File: config.mk
export PLATFORM = ihp-sg13g2
export DESIGN_NAME = collision_tracker
export DESIGN_NICKNAME = d
export VERILOG_FILES = /design/src/rtl/collision_tracker.sv
export SDC_FILE = /design/constraint.sdc
export NUM_CORES = 1
export LEC_CHECK = 0
export ABC_AREA = 1
export ABC_CLOCK_PERIOD_IN_PS = 3140
export CORE_ASPECT_RATIO = 1.4
export CORE_MARGIN = 20
export CORE_UTILIZATION = 34
export CTS_CLUSTER_DIAMETER = 30
export DETAILED_ROUTE_END_ITERATION = 16
export DONT_BUFFER_PORTS = 1
export GPL_ROUTABILITY_DRIVEN = 0
export PLACE_DENSITY_LB_ADDON = 0.05
export SETUP_SLACK_MARGIN = 0.02
export SLEW_MARGIN = 20
export SYNTH_ARGS = -nofsm -noshare
export SYNTH_HDL_FRONTEND = slang
export SYNTH_SLANG_ARGS = --single-unit
File: constraint.sdc
create_clock -name clk_pix -period 3.14 [get_ports clk_pix]
set_input_delay 0.628 -clock clk_pix [delete_from_list [all_inputs] [get_ports clk_pix]]
set_output_delay 0.628 -clock clk_pix [all_outputs]
set_load 0.05 [all_outputs]
File: src/rtl/collision_tracker.sv
// collision_tracker: frame-synchronous player/obstacle collision detector
// with per-obstacle mask, first-hit capture and saturating frame counter.
module collision_tracker #(
  parameter int N_OBJ        = 8,
  parameter int SCREEN_CORDW = 16,
  parameter int CNT_W        = 8,
  parameter int STICKY       = 0,
  localparam int IDXW        = (N_OBJ > 1) ? $clog2(N_OBJ) : 1
) (
  input  logic                           clk_pix,
  input  logic                           reset_n,
  input  logic                           frame,
  input  logic                           de,
  input  logic signed [SCREEN_CORDW-1:0] screen_x,
  input  logic signed [SCREEN_CORDW-1:0] screen_y,
  input  logic                           player_drawing,
  input  logic [N_OBJ-1:0]               obj_drawing,
  input  logic                           clear,
  output logic [N_OBJ-1:0]               hit_mask,
  output logic                           hit_any,
  output logic                           hit_pulse,
  output logic [IDXW-1:0]                first_idx,
  output logic [SCREEN_CORDW-1:0]        first_x,
  output logic [SCREEN_CORDW-1:0]        first_y,
  output logic [CNT_W-1:0]               hit_count
);

  logic [N_OBJ-1:0]        hv;
  logic                    hv_any;
  logic [IDXW-1:0]         low_idx;
  logic [N_OBJ-1:0]        acc;
  logic                    cap_valid;
  logic [IDXW-1:0]         cap_idx;
  logic [SCREEN_CORDW-1:0] cap_x;
  logic [SCREEN_CORDW-1:0] cap_y;
  logic [N_OBJ-1:0]        mask_next;

  assign hv     = (de && player_drawing) ? obj_drawing : '0;
  assign hv_any = |hv;

  always_comb begin
    low_idx = '0;
    for (int i = N_OBJ - 1; i >= 0; i--) begin
      if (hv[i]) low_idx = IDXW'(i);
    end
  end

  assign mask_next = (STICKY != 0) ? (hit_mask | acc) : acc;

  // Accumulator and first-hit capture; frame pixel opens the new frame
  always_ff @(posedge clk_pix or negedge reset_n) begin
    if (!reset_n) begin
      acc       <= '0;
      cap_valid <= 1'b0;
      cap_idx   <= '0;
      cap_x     <= '0;
      cap_y     <= '0;
    end else if (frame) begin
      acc       <= hv;
      cap_valid <= hv_any;
      if (hv_any) begin
        cap_idx <= low_idx;
        cap_x   <= screen_x;
        cap_y   <= screen_y;
      end
    end else begin
      acc <= acc | hv;
      if (!cap_valid && hv_any) begin
        cap_valid <= 1'b1;
        cap_idx   <= low_idx;
        cap_x     <= screen_x;
        cap_y     <= screen_y;
      end
    end
  end

  always_ff @(posedge clk_pix or negedge reset_n) begin
    if (!reset_n) begin
      hit_mask  <= '0;
      hit_any   <= 1'b0;
      hit_pulse <= 1'b0;
      first_idx <= '0;
      first_x   <= '0;
      first_y   <= '0;
      hit_count <= '0;
    end else if (clear) begin
      hit_mask  <= '0;
      hit_any   <= 1'b0;
      hit_pulse <= 1'b0;
      first_idx <= '0;
      first_x   <= '0;
      first_y   <= '0;
      hit_count <= '0;
    end else if (frame) begin
      hit_mask  <= mask_next;
      hit_any   <= |mask_next;
      hit_pulse <= |(mask_next & ~hit_mask);
      if (cap_valid) begin
        first_idx <= cap_idx;
        first_x   <= cap_x;
        first_y   <= cap_y;
      end else if (STICKY == 0) begin
        first_idx <= '0;
        first_x   <= '0;
        first_y   <= '0;
      end
      if ((|acc) && (hit_count != {CNT_W{1'b1}})) begin
        hit_count <= hit_count + 1'b1;
      end
    end else begin
      hit_pulse <= 1'b0;
    end
  end

endmodule
==> results of run 1 <==
[placed cells by master (no fill, tap or decap)]
cell type	count
buf_8	1
nand2_2	5
inv_4	1
a221oi_1	1
a21oi_1	8
mux2_1	32
nand4_1	2
buf_2	1
nor3_1	7
nor2_1	13
or2_1	1
nor2_2	1
and2_1	1
dfrbpq_1	97
nor3_2	1
o21ai_1	55
a22oi_1	2
inv_1	76
buf_1	23
nand3_1	48
nand2_1	40
a21o_1	1
nor2b_1	3
buf_16	16
[state kept, by name, summed over array words and instances, names as in the netlist]
signal	count
acc	8
cap_idx	3
cap_valid	1
cap_x	16
cap_y	16
first_idx	3
first_x	16
first_y	16
hit_any	1
hit_count	8
hit_mask	8
hit_pulse	1
[worst max-delay path: cells and delay by family]
| kind | cells | cell delay, ns |
|---|---|---|
| multiplexers | 1 | 0.21 |
| buffers and inverters | 3 | 0.46 |
| AND/OR/NAND/NOR | 6 | 0.45 |
[routing by layer]
layer,track usage,up-vias,routed length [um]
Metal3,0.0921,4,6740
Metal5,0,-,0
Metal1,-,1452,-
Metal2,0.140,1216,7800
Metal4,0,0,10
[power by group through the flow]
stage / Clock (mW) / Combinational, mW / Sequential [mW]
after global routing: 1.24 / 0.215 / 2.03
after floorplan: 0 / 0.178 / 2.00
after global placement: 0 / 0.192 / 2.03
after detailed placement: 0 / 0.193 / 2.03
final: 1.16 / 0.191 / 2.01
after CTS: 1.19 / 0.194 / 2.02
[logic make-up (layout without fill, tap and decap cells)]
logic type	after synthesis	in the layout	synth area share
buf+inv	80	118	0.0770
compound gates	67	67	0.0820
mux	32	32	0.0767
simple gates	122	122	0.136
flops	97	97	0.628
[cells in the mapped netlist (all sizes together)]
master   n
dfrbpq  97
a221oi   1
nor3     8
nor2    14
buf     18
or2      1
nor2b    3
inv     62
a22oi    2
mux2    32
a21oi    8
nand3   48
o21ai   55
and2     1
nand2   45
a21o     1
nand4    2
[final cells by class]
cell class	count	area [sq um]	area share
flip-flops and latches	97	4750	0.570
multi-input cells	221	2230	0.268
clock buffers	17	749	0.0899
inverters	62	343	0.0411
repair buffers	24	176	0.0211
clock inverters	15	81.6	0.00980
[worst paths after layout]
path / from / end / slack [ns] / depth (start not counted)
setup / recovery: player_drawing / cap_x[7] / 1.57 / 10
hold / removal: cap_idx[2] / cap_idx[2] / 0.29 / 2
setup reg to reg: hit_count[0] / hit_count[6] / 1.66 / 7
hold reg to reg: cap_idx[2] / cap_idx[2] / 0.29 / 2
max in group asynchronous: reset_n / hit_count[1] / 2.59 / 0
min in group asynchronous: reset_n / first_y[6] / 0.43 / 0
==> impl_metrics.yaml, run 1 <==
cts:
  clk_latency_ns: 0.30
  cts_made_buffers: 17
  cts_sinks: 97
  cts_hold_buf: 0
  cts-root-buf: "buf_8"
  ctsResizeCount: 0
  clock_path_buffers: 2
  htree_levels: 4
  cts_tree: "built"
  clk_pin_slew_worst_paths_ns: 0.03
  cts_setup_buffers: 0
global_routing:
  grt_usage: 0.0566
  grt_pass1_vias: 2988
  grt_start_max_net_pins: 98
  grt_pass1_wl_um: 22400
  gr-total-overflow: 0
  antenna_found_initial: 0
sta:
  fin_tns_setup_ns: 0
  worstMarginPinSlew_ns: 0.302
  drv_slew: 0
  timing.final.ws_setup_ns: 1.57
  drv_fanout: 1
  hold_slack_ns: 0.288
  fin_crit_ns: 1.57
  relSlewSlack: 0.879
  hold_violations: 0
  rsz0062_at_grt: "false"
  fmax_ghz: 0.637
  finalCritPeriodShare: 0.500
  finClkSkew_ns: 0.00645
  finalSetupViolCount: 0
floorplan:
  num_rows: 45
  io_pins: 99
  initial_core_util: 0.354
  taps: 0
  die_h_um: 217
  die_w_um: 166
  die-area_sq_um: 36000
  core_area_sq_um: 21400
routing:
  drtIter0Drc: 99
  routed_wl_um: 14600
  routedWlPerCell_um: 33.4
  drtPass1Iterations: 4
  vias_per_cell: 6.13
  drc: 0
  ant_nets: 0
  vias: 2672
worst_hold_path:
  min_path_type: "reg2reg"
run:
  maxCapViolCount: 0
setup_path:
  crit_chain: "nand2_2 -> inv_4 -> nand2_1 -> nand2_1 -> nor2_2 -> nand2_2 -> nand2_2 -> buf_2 -> buf_1 -> mux2_1"
  critPathLaunchType: "primary input"
  crit_path_end_kind: "register"
  worst-path-max-fanout: 8
  crit_type: "in2reg"
  critPathRequiredTime_ns: 3.32
  slowest_stage: "buf_1"
  crit_path_max_incr_delay_ns: 0.24
  critPathMostFrequentCell: "nand2_2"
  arrival_ns: 1.75
synth:
  syn_inst: 398
  yosysWarnings: 1
  ys_top_cells_by_area: "dfrbpq_1 63%, mux2_1 7.7%, o21ai_1 6.6%, nand3_1 5.8%, inv_1 4.4%"
  yosysTopAreaCellShare: 0.628
  synth_area_sq_um: 7570
  yosysUniqueCellTypes: 23
  ys_ff_latch: 97
  avgSynthCellArea_sq_um: 19.0
  syn-num-nets: 444
  ys_seq_area_frac: 0.628
  yosys.area.top_type: "dfrbpq_1"
power:
  combinationalPowerShare: 0.057
  p_sw_frac: 0.185
  power.net_switching_mw: 0.624
  power_mw: 3.37
  p_seq_frac: 0.598
  clockPowerShare: 0.345
  power_density_nw_per_um2: 404
  leakagePower_nw: 863
  p_int_mw: 2.74
  peakVddDrop_uv: 3540
cells_and_area:
  final_nets: 469
  drive_gt1_frac: 0.0596
  final_area_sq_um: 8340
  antennaDiodeCount: 0
  instances_no_fill: 436
  n_fill_cell: 1312
  synthToLayoutAreaGrowth_pct: 10.1
  utilization: 0.390
placed_design:
  dp_slack_ns: 1.21
  postPlaceCellArea_sq_um: 7500
  placedCellCount: 404
  dp.final_hpwl_um: 10800
  port_buffers: 0
outcome:
  status: "finished, violations left"
  violations: "max-fanout violations"
(Power assumes the default switching activity.)
==> run 2: changes to the inputs <==
--- a/config.mk
+++ b/config.mk
@@ -6,7 +6,7 @@
 export NUM_CORES = 1
 export LEC_CHECK = 0
 export ABC_AREA = 1
-export ABC_CLOCK_PERIOD_IN_PS = 3140
+export ABC_CLOCK_PERIOD_IN_PS = 1500
 export CORE_ASPECT_RATIO = 1.4
 export CORE_MARGIN = 20
 export CORE_UTILIZATION = 34
==> constraint.sdc (replaced) <==
create_clock -name clk_pix -period 1.5 [get_ports clk_pix]
set_input_delay 0.3 -clock clk_pix [delete_from_list [all_inputs] [get_ports clk_pix]]
set_output_delay 0.3 -clock clk_pix [all_outputs]
set_load 0.05 [all_outputs]
==> run 2 against run 1 <==
Net effect:
- sequential power up 110%
- wire length down 0.34%
- cell count rose by 3.2%
- sequential share of layout area down 0.84 points
- power increased by 110%
- via count increased by 1.6%
- final area up 1.5%
- critical path depth is 3 lower
- largest power group unchanged
- clock-buffer cell count unchanged
- the run still ends with max-fanout violations unresolved
- combinational power is 130% higher
==> impl_metrics.yaml, run 2 (synthesis results as in run 1) <==
cts:
  cts_hold_buf: 0
  clk_pin_slew_worst_paths_ns: 0.03
  cts_sinks: 97
  clk_latency_ns: 0.30
  htree_levels: 4
  clock_path_buffers: 2
  cts_tree: "built"
  cts-root-buf: "buf_8"
  ctsResizeCount: 0
  cts_setup_buffers: 0
  cts_made_buffers: 17
sta:
  finalCritPeriodShare: 0.793
  finClkSkew_ns: 0.00287
  relSlewSlack: 0.884
  drv_slew: 0
  drv_fanout: 1
  fin_tns_setup_ns: 0
  finalSetupViolCount: 0
  rsz0062_at_grt: "false"
  fmax_ghz: 0.841
  fin_crit_ns: 1.19
  worstMarginPinSlew_ns: 0.291
  hold_violations: 0
  timing.final.ws_setup_ns: 0.311
placed_design:
  placedCellCount: 418
  port_buffers: 0
  dp.final_hpwl_um: 10800
  dp_slack_ns: 0.151
cells_and_area:
  antennaDiodeCount: 0
  layout_common_cells: "97 x dfrbpq_1, 76 x inv_1, 55 x o21ai_1, 48 x nand3_1, 40 x nand2_1"
  instances_no_fill: 450
  drive_gt1_frac: 0.0689
  final_common_cell: "dfrbpq_1"
  utilization: 0.396
  synthToLayoutAreaGrowth_pct: 11.8
  n_fill_cell: 1331
  final_nets: 483
outcome:
  violations: "max-fanout violations"
  status: "finished, violations left"
floorplan:
  die_w_um: 166
  io_pins: 99
  taps: 0
  initial_core_util: 0.354
  core_area_sq_um: 21400
  die-area_sq_um: 36000
  die_h_um: 217
  num_rows: 45
routing:
  ant_nets: 0
  vias_per_cell: 6.03
  vias: 2714
  routed_wl_um: 14500
  routedWlPerCell_um: 32.2
  drc: 0
  wirelength_metal2_um: 7990
  wl_metal3_um: 6500
  drtPass1Iterations: 4
  wl_metal4_um: 12
  drtIter0Drc: 98
global_routing:
  grt_pass1_vias: 2974
  gr-total-overflow: 0
  grt_pass1_wl_um: 22000
  grt_start_max_net_pins: 98
  grt_usage: 0.0559
  antenna_found_initial: 0
setup_path:
  critPathLaunchType: "register"
  r2r-start: "hit_count[2]"
  slowest_stage: "nand4_1"
  critPathRequiredTime_ns: 1.68
  arrival_ns: 1.37
  path_buf_inv: 0
  crit_start: "hit_count[2]"
  crit_chain: "nand3_1 -> nor3_2 -> nand4_1 -> nand2_2 -> nand2_2 -> nand2_1 -> nand2_1"
  crit_path_end_kind: "register"
  rr_endpoint: "hit_count[4]"
  crit_path_max_incr_delay_ns: 0.21
  crit_type: "reg2reg"
  rrSetupSlack_ns: 0.31
  cp-endpoint: "hit_count[4]"
  cpLargestDelayFamily: "simple AND/OR/NAND/NOR gates"
  worst-path-max-fanout: 8
  cp.depth: 7
  reg2reg_depth: 7
power:
  power_density_nw_per_um2: 834
  leakagePower_nw: 853
  peakVddDrop_uv: 10400
worst_hold_path:
  min_path_type: "in2reg"
run:
  maxCapViolCount: 0
## run 2: worst reg2reg max path: stages, from the launching register on
cell and delay (ns):
dfrbpq_1 0.18, nand3_1 0.16, nor3_2 0.15, nand4_1 0.21, nand2_2 0.14, nand2_2 0.11, nand2_1 0.05, nand2_1 0.05
## run 2: power breakdown
group | internal [mW] | switching, mW
logic | 0.217 | 0.215
registers | 3.91 | 0.283
clock network | 1.63 | 0.799
total | 5.75 | 1.30
## run 2: metrics by stage
step                hold WS, ns  power, mW  instance area (sq um)
finish                   0.0572       7.05                   8460
global route             0.0350       7.29                   8460
CTS                      0.0362       7.12                   8460
detailed placement        0.285       4.67                   7630
global placement          0.286       4.67                   7630
floorplan                 0.261       4.56                   7570
## run 2: layout make-up
class                   count  area (sq um)  share of cell area
flip-flops and latches     97          4750               0.562
multi-input cells         221          2230               0.264
clock buffers              17           749              0.0886
inverters                  62           343              0.0405
repair buffers             38           301              0.0356
clock inverters            15          81.6             0.00965
## run 2: worst min path at each step
stage                from           end  slack [ns]  cells after the start
4_1_cts             clear  hit_count[7]        0.04                      1
6_report            clear  hit_count[7]        0.06                      1
3_5_place_dp   cap_idx[1]    cap_idx[1]        0.28                      2
5_1_grt             clear  hit_count[7]        0.03                      1
2_1_floorplan  cap_idx[2]    cap_idx[2]        0.26                      2
3_3_place_gp   cap_idx[1]    cap_idx[1]        0.29                      2
## run 2: layer usage
| metal | track usage | share of wire | up-vias |
|---|---|---|---|
| Metal2 | 0.139 | 0.55 | 1227 |
| Metal1 | - | - | 1483 |
| Metal4 | 0 | 0.00083 | 0 |
| Metal5 | 0 | 0 | - |
| Metal3 | 0.0901 | 0.45 | 4 |
==> run 3: changes to the inputs <==
--- a/config.mk
+++ b/config.mk
@@ -5,8 +5,8 @@
 export SDC_FILE = /design/constraint.sdc
 export NUM_CORES = 1
 export LEC_CHECK = 0
-export ABC_AREA = 1
-export ABC_CLOCK_PERIOD_IN_PS = 1500
+export ABC_AREA = 0
+export ABC_CLOCK_PERIOD_IN_PS = 1150
 export CORE_ASPECT_RATIO = 1.4
 export CORE_MARGIN = 20
 export CORE_UTILIZATION = 34
==> constraint.sdc (replaced) <==
create_clock -name clk_pix -period 1.15 [get_ports clk_pix]
set_input_delay 0.23 -clock clk_pix [delete_from_list [all_inputs] [get_ports clk_pix]]
set_output_delay 0.23 -clock clk_pix [all_outputs]
set_load 0.05 [all_outputs]
==> run 3 against run 2 <==
Net effect:
- the run still ends with max-fanout violations unresolved
- clock-buffer cell count did not move
- wire length fell by 3.5%
- sequential share of layout area up 0.22 points
==> impl_metrics.yaml, run 3 <==
global_routing:
  grt_usage: 0.0566
  gr-total-overflow: 0
  grt_pass1_vias: 2834
  grt_pass1_wl_um: 21100
  antenna_found_initial: 0
  grt_start_max_net_pins: 98
routing:
  vias: 2593
  drc: 0
  vias_per_cell: 6.43
  drtIter0Drc: 133
  routed_wl_um: 14000
  routedWlPerCell_um: 34.7
  ant_nets: 0
  drtPass1Iterations: 4
setup_path:
  crit_chain: "buf_1"
  crit_type: "reg2out"
  worst-path-max-fanout: 7
  path_buf_inv: 1
  cp.depth: 1
  r2r-start: "acc[6]"
  crit_path_max_incr_delay_ns: 0.24
  crit_start: "hit_count[1]"
  slowest_stage: "dfrbpq_1"
  crit_path_end_kind: "primary output"
  reg2reg_depth: 5
  arrival_ns: 0.76
  cpLargestDelayFamily: "flip-flops"
  critPathRequiredTime_ns: 0.92
  critPathLaunchType: "register"
floorplan:
  die_h_um: 214
  io_pins: 99
  die_w_um: 164
  core_area_sq_um: 21100
  die-area_sq_um: 35100
  initial_core_util: 0.348
  taps: 0
  num_rows: 45
cells_and_area:
  instances_no_fill: 403
  final_area_sq_um: 8430
  n_fill_cell: 1262
  final_common_cell: "dfrbpq_1"
  seq_area_sq_um: 4750
  synthToLayoutAreaGrowth_pct: 14.8
  multi_input_area_sq_um: 2010
  layout_common_cells: "97 x dfrbpq_1, 73 x inv_1, 47 x a22oi_1, 37 x mux2_1, 30 x buf_1"
  drive_gt1_frac: 0.0968
  final_nets: 436
  antennaDiodeCount: 0
sta:
  hold_violations: 0
  rsz0062_at_grt: "false"
  fmax_ghz: 1.01
  fin_crit_ns: 0.995
  drv_slew: 0
  drv_fanout: 1
  worstMarginPinSlew_ns: 0.307
  relSlewSlack: 0.878
  finalCritPeriodShare: 0.865
  hold_slack_ns: 0.0200
  finalSetupViolCount: 0
  fin_tns_setup_ns: 0
  finClkSkew_ns: 0.00286
synth:
  syn-num-nets: 388
  yosysWarnings: 1
  yosysMostFrequentCell: "dfrbpq_1"
  avgSynthCellArea_sq_um: 21.5
  yosysUniqueCellTypes: 27
  yosysTopAreaCellShare: 0.648
  synth_ff_type: "dfrbpq_1"
  synth_area_sq_um: 7340
  yosys.area.top_type: "dfrbpq_1"
  synth_common_cells: "97 x dfrbpq_1, 58 x inv_1, 47 x a22oi_1"
  ys_seq_area_frac: 0.648
  ys_ff_latch: 97
  syn_inst: 342
  ys_top_cells_by_area: "dfrbpq_1 65%, mux2_1 9.1%, a22oi_1 6.9%, inv_1 4.3%, a21oi_1 2.6%"
worst_hold_path:
  min_path_type: "in2reg"
  min_path_cells: 1
  min-delay-start: "clear"
outcome:
  violations: "max-fanout violations"
  status: "finished, violations left"
cts:
  cts_made_buffers: 17
  clk_pin_slew_worst_paths_ns: 0.03
  ctsResizeCount: 0
  clk_latency_ns: 0.29
  clock_path_buffers: 2
  cts_hold_buf: 1
  cts_setup_buffers: 0
  cts-root-buf: "buf_8"
  cts_tree: "built"
  cts_sinks: 97
  htree_levels: 4
power:
  power_mw: 8.73
  peakVddDrop_uv: 14900
  power_density_nw_per_um2: 1040
  leakagePower_nw: 845
placed_design:
  port_buffers: 0
  placedCellCount: 369
  postPlaceCellArea_sq_um: 7570
  dp.final_hpwl_um: 10200
run:
  maxCapViolCount: 0
run 3: worst paths after layout:
path / end / slack [ns]
worst max-delay path: hit_count[1] / 0.16
worst min-delay path: hit_count[7] / 0.02
worst max register to register: hit_count[3] / 0.16
worst min register to register: cap_idx[2] / 0.29
max in group asynchronous: cap_x[13] / 1.05
min in group asynchronous: cap_y[5] / 0.04
run 3: worst register-to-register path: cells and delay by family (launching register included):
family / cells / stage delay [ns]
AOI/OAI and AO/OA: 2 / 0.29
buffers and inverters: 1 / 0.13
DFF: 1 / 0.18
and+or+nand+nor: 2 / 0.27
run 3: logic make-up after synthesis:
| logic type | share of synthesized area |
|---|---|
| AOI/OAI and AO/OA | 0.105 |
| and+or+nand+nor | 0.0767 |
| DFF | 0.648 |
| muxes | 0.0915 |
| buffers and inverters | 0.0789 |
run 3: layout make-up:
cell class,instances,area share
Clock buffer,17,0.0889
Sequential cell,97,0.564
Inverter,58,0.0375
Timing Repair Buffer,45,0.0618
Clock inverter,15,0.00969
Multi-Input combinational cell,171,0.238
run 3: power by group:
group / internal [mW] / switching (mW)
Clock: 2.12 / 1.03
Sequential: 4.95 / 0.230
Combinational: 0.221 / 0.181
Total: 7.29 / 1.44
run 3: per-layer routing:
layer	wire length, um	vias to the layer above	global-route usage
Metal3	6520	18	0.0934
Metal5	0	-	0
Metal1	-	1357	-
Metal4	83	0	0
Metal2	7400	1218	0.138
run 3: metrics by stage:
stage                     setup slack, ns  utilization
after global routing               0.0832        0.400
after floorplan                     0.121            -
after global placement             0.0674        0.360
final                               0.155        0.400
after CTS                           0.123        0.400
after detailed placement           0.0455        0.360
